<file path="config.mk">
export PLATFORM = asap7
export DESIGN_NAME = mag_tape_xport
export DESIGN_NICKNAME = d
export VERILOG_FILES = /design/src/rtl/mag_tape_xport.sv
export SDC_FILE = /design/constraint.sdc
export NUM_CORES = 1
export LEC_CHECK = 0
export BUFFER_PORTS_ARGS = -buffer_cell BUFx2_ASAP7_75t_R
export CAP_MARGIN = 10
export CELL_PAD_IN_SITES_DETAIL_PLACEMENT = 1
export CELL_PAD_IN_SITES_GLOBAL_PLACEMENT = 1
export CORE_UTILIZATION = 47
export CORNER = BC
export DETAILED_ROUTE_END_ITERATION = 10
export PLACE_DENSITY_LB_ADDON = 0.1
export SETUP_SLACK_MARGIN = 20.0
export SKIP_CTS_REPAIR_TIMING = 1
export SYNTH_ARGS = -nofsm -noshare
export SYNTH_HDL_FRONTEND = slang
export SYNTH_SLANG_ARGS = --single-unit
export TNS_END_PERCENT = 100
</file>
<file path="constraint.sdc">
# times in ps, capacitances in fF
create_clock -name CLOCK -period 395 [get_ports CLOCK]
set_input_delay 79 -clock CLOCK [delete_from_list [all_inputs] [get_ports CLOCK]]
set_output_delay 79 -clock CLOCK [all_outputs]
set_load 0.5 [all_outputs]
</file>
<file path="src/rtl/mag_tape_xport.sv">
// mag_tape_xport -- magnetic tape transport emulator behind the G-15 tape control.
//   Sequences IDLE/START/RUN/STOP motion from the FWD/REV command levels, keeps
//   the tape position, and moves one 6-bit character per CHAR_PERIOD clocks
//   between the computer side and an external tape-image store.
//
// Build option:
//   MAG_TAPE_REWIND_EN  adds the REWIND input and a fast REW state that
//                       walks pos down one per clock to BOT, then stops.
//
// Ports:
//   CLOCK, rst                 clock, async active-high reset
//   MAG_TAPE_FWD/REV           motion command levels (both set = no command)
//   MAG6_OUT, WR_CHAR          write gate and write character
//   REWIND                     rewind request (MAG_TAPE_REWIND_EN only)
//   TAPE_ADDR                  store address = current position
//   TAPE_RD_REQ/WR_REQ         store requests, held until TAPE_ACK
//   TAPE_WDATA                 store write data
//   TAPE_RDATA, TAPE_ACK       store read data and one-cycle acknowledge
//   TAPE_CHAR, TAPE_CHAR_RDY   last read character and its update pulse
//   TAPE_BUSY                  not IDLE
//   TAPE_BOT/EOT               position at first/last character
//   TAPE_OVERRUN               sticky, store missed a character slot
module mag_tape_xport #(
  parameter int CHAR_PERIOD = 1000,
  parameter int START_DELAY = 5000,
  parameter int STOP_DELAY  = 5000,
  parameter int ADDR_W      = 16,
  parameter int TAPE_LEN    = 65536
) (
  input  logic              CLOCK,
  input  logic              rst,
  input  logic              MAG_TAPE_FWD,
  input  logic              MAG_TAPE_REV,
  input  logic              MAG6_OUT,
  input  logic [5:0]        WR_CHAR,
`ifdef MAG_TAPE_REWIND_EN
  input  logic              REWIND,
`endif
  output logic [ADDR_W-1:0] TAPE_ADDR,
  output logic              TAPE_RD_REQ,
  output logic              TAPE_WR_REQ,
  output logic [5:0]        TAPE_WDATA,
  input  logic [5:0]        TAPE_RDATA,
  input  logic              TAPE_ACK,
  output logic [5:0]        TAPE_CHAR,
  output logic              TAPE_CHAR_RDY,
  output logic              TAPE_BUSY,
  output logic              TAPE_BOT,
  output logic              TAPE_EOT,
  output logic              TAPE_OVERRUN
);

  localparam logic [2:0] S_IDLE  = 3'd0;
  localparam logic [2:0] S_START = 3'd1;
  localparam logic [2:0] S_RUN   = 3'd2;
  localparam logic [2:0] S_STOP  = 3'd3;
`ifdef MAG_TAPE_REWIND_EN
  localparam logic [2:0] S_REW   = 3'd4;
`endif

  localparam int SLOT_W  = $clog2(CHAR_PERIOD);
  localparam int DLY_MAX = (START_DELAY > STOP_DELAY) ? START_DELAY : STOP_DELAY;
  localparam int DLY_W   = (DLY_MAX > 1) ? $clog2(DLY_MAX) : 1;

  localparam logic [ADDR_W-1:0] EOT_POS   = ADDR_W'(TAPE_LEN - 1);
  localparam logic [SLOT_W-1:0] SLOT_LAST = SLOT_W'(CHAR_PERIOD - 1);
  localparam logic [DLY_W-1:0]  START_LST = DLY_W'(START_DELAY - 1);
  localparam logic [DLY_W-1:0]  STOP_LST  = DLY_W'(STOP_DELAY - 1);

  typedef struct packed {
    logic       rd;
    logic       wr;
    logic [5:0] wdata;
  } store_req_t;

  logic [2:0]        state;
  logic [ADDR_W-1:0] pos;
  logic              dir;          // 1 = reverse
  logic [SLOT_W-1:0] slot_cnt;
  logic [DLY_W-1:0]  dly_cnt;
  store_req_t        req;
  logic [5:0]        rchar;
  logic              char_rdy;
  logic              overrun;

  logic cmd_vld, cmd_same, at_bot, at_eot, run_limit, slot_end, req_pend, ack_ok, want_wr;

  assign cmd_vld   = MAG_TAPE_FWD ^ MAG_TAPE_REV;
  // Command still asserted with the direction latched at accept time.
  assign cmd_same  = cmd_vld && (MAG_TAPE_REV == dir);
  assign at_bot    = (pos == '0);
  assign at_eot    = (pos == EOT_POS);
  assign run_limit = dir ? at_bot : at_eot;
  assign slot_end  = (slot_cnt == SLOT_LAST);
  assign req_pend  = req.rd | req.wr;
  assign ack_ok    = TAPE_ACK & req_pend;
  // Reverse motion never writes, whatever the write gate says.
  assign want_wr   = !dir && MAG6_OUT;

  always_ff @(posedge CLOCK or posedge rst) begin
    if (rst) begin
      state    <= S_IDLE;
      pos      <= '0;
      dir      <= 1'b0;
      slot_cnt <= '0;
      dly_cnt  <= '0;
      req      <= '0;
      rchar    <= '0;
      char_rdy <= 1'b0;
      overrun  <= 1'b0;
    end else begin
      char_rdy <= 1'b0;

      if (ack_ok) begin
        req.rd <= 1'b0;
        req.wr <= 1'b0;
        if (req.rd) begin
          rchar    <= TAPE_RDATA;
          char_rdy <= 1'b1;
        end
      end

      case (state)
        S_IDLE: begin
`ifdef MAG_TAPE_REWIND_EN
          if (REWIND && !at_bot) begin
            state <= S_REW;
          end else
`endif
          if (cmd_vld && !(MAG_TAPE_REV ? at_bot : at_eot)) begin
            state   <= S_START;
            dir     <= MAG_TAPE_REV;
            dly_cnt <= '0;
          end
        end

        S_START: begin
          if (!cmd_same) begin
            state   <= S_STOP;
            dly_cnt <= '0;
          end else if (dly_cnt == START_LST) begin
            state     <= S_RUN;
            slot_cnt  <= '0;
            overrun   <= 1'b0;
            req.rd    <= !want_wr;
            req.wr    <= want_wr;
            req.wdata <= WR_CHAR;
          end else begin
            dly_cnt <= dly_cnt + DLY_W'(1);
          end
        end

        S_RUN: begin
          if (!slot_end) begin
            slot_cnt <= slot_cnt + SLOT_W'(1);
          end else begin
            // An ACK on this very cycle is still in time.
            if (req_pend && !TAPE_ACK) begin
              req.rd  <= 1'b0;
              req.wr  <= 1'b0;
              overrun <= 1'b1;
            end
            if (!run_limit)
              pos <= dir ? pos - ADDR_W'(1) : pos + ADDR_W'(1);
            if (run_limit || !cmd_same) begin
              state   <= S_STOP;
              dly_cnt <= '0;
            end else begin
              // Next slot's request overrides the clear above.
              slot_cnt  <= '0;
              req.rd    <= !want_wr;
              req.wr    <= want_wr;
              req.wdata <= WR_CHAR;
            end
          end
        end

        S_STOP: begin
          if (dly_cnt == STOP_LST) state <= S_IDLE;
          else                     dly_cnt <= dly_cnt + DLY_W'(1);
        end

`ifdef MAG_TAPE_REWIND_EN
        S_REW: begin
          if (at_bot) begin
            state   <= S_STOP;
            dly_cnt <= '0;
          end else begin
            pos <= pos - ADDR_W'(1);
          end
        end
`endif

        default: state <= S_IDLE;
      endcase
    end
  end

  assign TAPE_ADDR     = pos;
  assign TAPE_RD_REQ   = req.rd;
  assign TAPE_WR_REQ   = req.wr;
  assign TAPE_WDATA    = req.wdata;
  assign TAPE_CHAR     = rchar;
  assign TAPE_CHAR_RDY = char_rdy;
  assign TAPE_BUSY     = (state != S_IDLE);
  assign TAPE_BOT      = at_bot;
  assign TAPE_EOT      = at_eot;
  assign TAPE_OVERRUN  = overrun;

endmodule

</file>
==> results.cfg <==
[synth]
postSynth.asyncResetShare_pct = 100.0
synth_most_common_cell = INVx1
synth_top_area_share_pct = 38.11
synthesis.area_um2 = 57.69
synth_flop_cell = DFFASRHQNx1
yosys_register_bits = 58
yosysSeqAreaShare_pct = 38.11
ys_warn_count = 1
synth_common_cells = 67 x INVx1, 58 x DFFASRHQNx1, 31 x OR3x1, 28 x AO21x1, 26 x OA21x2
syn_area_per_cell_um2 = 0.1326
synth_largest_area_cell = DFFASRHQNx1
synth_cell_types = 36
synthCells = 435
synth_top_cells_by_area = DFFASRHQNx1 38%, XNOR2x2 5.6%, INVx1 5.1%

[critical_path]
worst_r2r_path_depth = 6
cp_max_fo = 14
crit-reg2reg-launch = TAPE_ADDR[7]
cp.required_ps = 316
crit_chain = OR5x1, OR4x1, INVx1, BUFx2
startpoint_type = register
critPathCaptureType = output port
rrSetupSlack_ps = 98
cp_slowest_cell = DFFASRHQNx1
arrival_ps = 233
critical_path_class = reg -> out
slowest_delay_ps = 72
r2r_end = TAPE_WDATA[4]

[clock_tree]
clkTransAtPathRegs_ps = 15
clkSinkCount = 58
cts-buffers-inserted = 9
cts_tree = built
clock_latency_ps = 46
htree_levels = 3
cts-root-buf = BUFx4
cts.path.max_buffers = 2

[timing]
setup_viol = 0
relSlewSlack_pct = 53.56
setup_tns_ps = 0
maxSlewViolCount = 0
max_freq_ghz = 3.204
rsz0062_at_grt = false
min_period_ps = 312.2
clock_skew_ps = 2.905
fin_crit_sh_pct = 79.03
worst_pin_slew_ps = 148.6
final_hold_viol_count = 0

[power]
finalPower_mw = 0.3564
seq_power_share_pct = 40.2
p_sw_share_pct = 29.74
p_switching_mw = 0.1060
p_leak_nw = 36.00
pwr_density_cell_nw_per_um2 = 5395
comb_power_share_pct = 8.9
p_clk_share_pct = 50.9
p_int_mw = 0.2504
vdd.ir_drop.worst_uv = 3098

[route]
finalWirelength_mm = 1.217
post-route-drc-count = 0
drt-pass1-iter-count = 3
wire_per_inst_um = 1.969
drt_iter0_drc = 82
m3_length_um = 629
drt-m2-wl_um = 451
viasPerCell = 7.104
dr_wl_m4_um = 93
drtAntennaViolNets = 0
num_vias = 4390

[finish]
final_nets = 552
syn2layout_area_growth_pct = 14.51
antennaDiodeCount = 0
drive_above_1_share_pct = 27.51

[global_routing]
grt_usage_pct = 9.125
grt_remaining_overflow = 0
grt_pass1_vias = 4271
grt_max_degree = 59
grt_pass1_wl_mm = 2.001

[flow_run]
maxCapViolCount = 0

[worst_hold_path]
hold_path.class = reg -> reg
min_from = TAPE_WDATA[3]
min_to = TAPE_WDATA[3]
min_path_cells = 1

[floorplan]
fp.dieH_um = 13.08
die-area_um2 = 171.1
core_um2 = 119.0
io_pins = 53
rows = 40
dieWidth_um = 13.08
initial_core_util_pct = 48.49

[placement]
portBuffers = 52
routabilityCongestion = 0.5315
dp_hpwl_um = 904.5

[status]
status = finished, final reports clean
## through the flow
step / worst slack, ps / hold slack (ps) / area, um2 / util, % / std cells
global placement: 106.5 / 39.47 / 64.31 / 54.06 / 602
finish: 82.85 / 39.71 / 66.06 / 55.53 / 618
global route: 75.63 / 41.12 / 66.06 / 55.53 / 618
floorplan: 104.3 / 38.10 / 60.19 / - / 492
detailed placement: 102.1 / 39.61 / 64.31 / 54.06 / 602
CTS: 82.40 / 39.86 / 66.06 / 55.53 / 618
## layer usage
metal	vias to the layer above	GRT usage [%]	part of all wire, %
M7	-	0	0
M6	0	0	0
M5	0	3.024	3.5
M4	52	2.024	7.6
M3	207	19.20	52
M2	2478	20.24	37
M1	1653	-	-
## cells by family (layout without fill, tap and decap cells)
kind of cell | Yosys count | in the layout | synth area share (%)
simple gates | 159 | 159 | 26.71
compound gates | 102 | 102 | 19.89
buf+inv | 94 | 140 | 9.300
flops | 58 | 58 | 38.11
xor+xnor | 20 | 20 | 5.560
fa+ha+maj | 1 | 1 | 0.3538
other cells | 1 | 58 | 0.07582
## area by class of cell
| cell class | instances | area, um2 |
|---|---|---|
| repair buffers | 57 | 4.228 |
| flip-flops and latches | 58 | 21.99 |
| well taps | 80 | 2.333 |
| multi-input cells | 282 | 30.30 |
| inverters | 67 | 2.931 |
| fillers | 874 | 52.91 |
| clock buffers | 15 | 1.662 |
| tie cells | 58 | 2.537 |
| clock inverters | 1 | 0.08748 |
## critical path, delay by kind of cell, from the launching register on
kind	cells	cell delay, ps
and+or+nand+nor	2	89
buffers and inverters	2	25
DFF	1	72
## power by group through the flow
stage	Combinational, mW	Clock (mW)	Sequential (mW)
2_1_floorplan	0.0236	0	0.147
3_3_place_gp	0.0314	0	0.147
3_5_place_dp	0.0318	0	0.147
4_1_cts	0.0318	0.183	0.143
5_1_grt	0.0338	0.190	0.143
6_report	0.0317	0.181	0.143
## how the worst max path moves through the flow
| stage | cells past startpoint | start | endpoint | slack, ps |
|---|---|---|---|---|
| after global routing | 4 | TAPE_ADDR[4] | TAPE_EOT | 76 |
| after detailed placement | 6 | TAPE_ADDR[7] | TAPE_WDATA[4] | 102 |
| final | 4 | TAPE_ADDR[4] | TAPE_EOT | 83 |
| after floorplan | 10 | dir | TAPE_ADDR[12] | 104 |
| after CTS | 4 | TAPE_ADDR[4] | TAPE_EOT | 82 |
| after global placement | 6 | TAPE_ADDR[7] | TAPE_WDATA[4] | 107 |
## registers in the layout, indices dropped and copies added, names as in the netlist
name / flops
TAPE_ADDR: 16
TAPE_WR_REQ: 1
state: 2
TAPE_OVERRUN: 1
dly_cnt: 13
TAPE_CHAR_RDY: 1
TAPE_WDATA: 6
TAPE_CHAR: 6
dir: 1
slot_cnt: 10
TAPE_RD_REQ: 1
## placed cells by master, fill, tap and decap left out, drive strengths merged
cell	count
BUF	72
INV	68
DFFASRHQN	58
TIEHI	58
AO21	35
OR3	31
OA21	26
AND3	21
XNOR2	20
OR4	17
NOR2	17
NAND2	16
AND4	16
AND2	12
AOI21	11
OR5	9
AND5	8
AOI211	8
OAI21	8
NOR3	5
OR2	5
AO22	3
AO32	3
NAND3	2
OAI22	2
OA22	1
AO31	1
OA31	1
AO221	1
AOI22	1
OA211	1
FA	1
(Power assumes the default switching activity.)
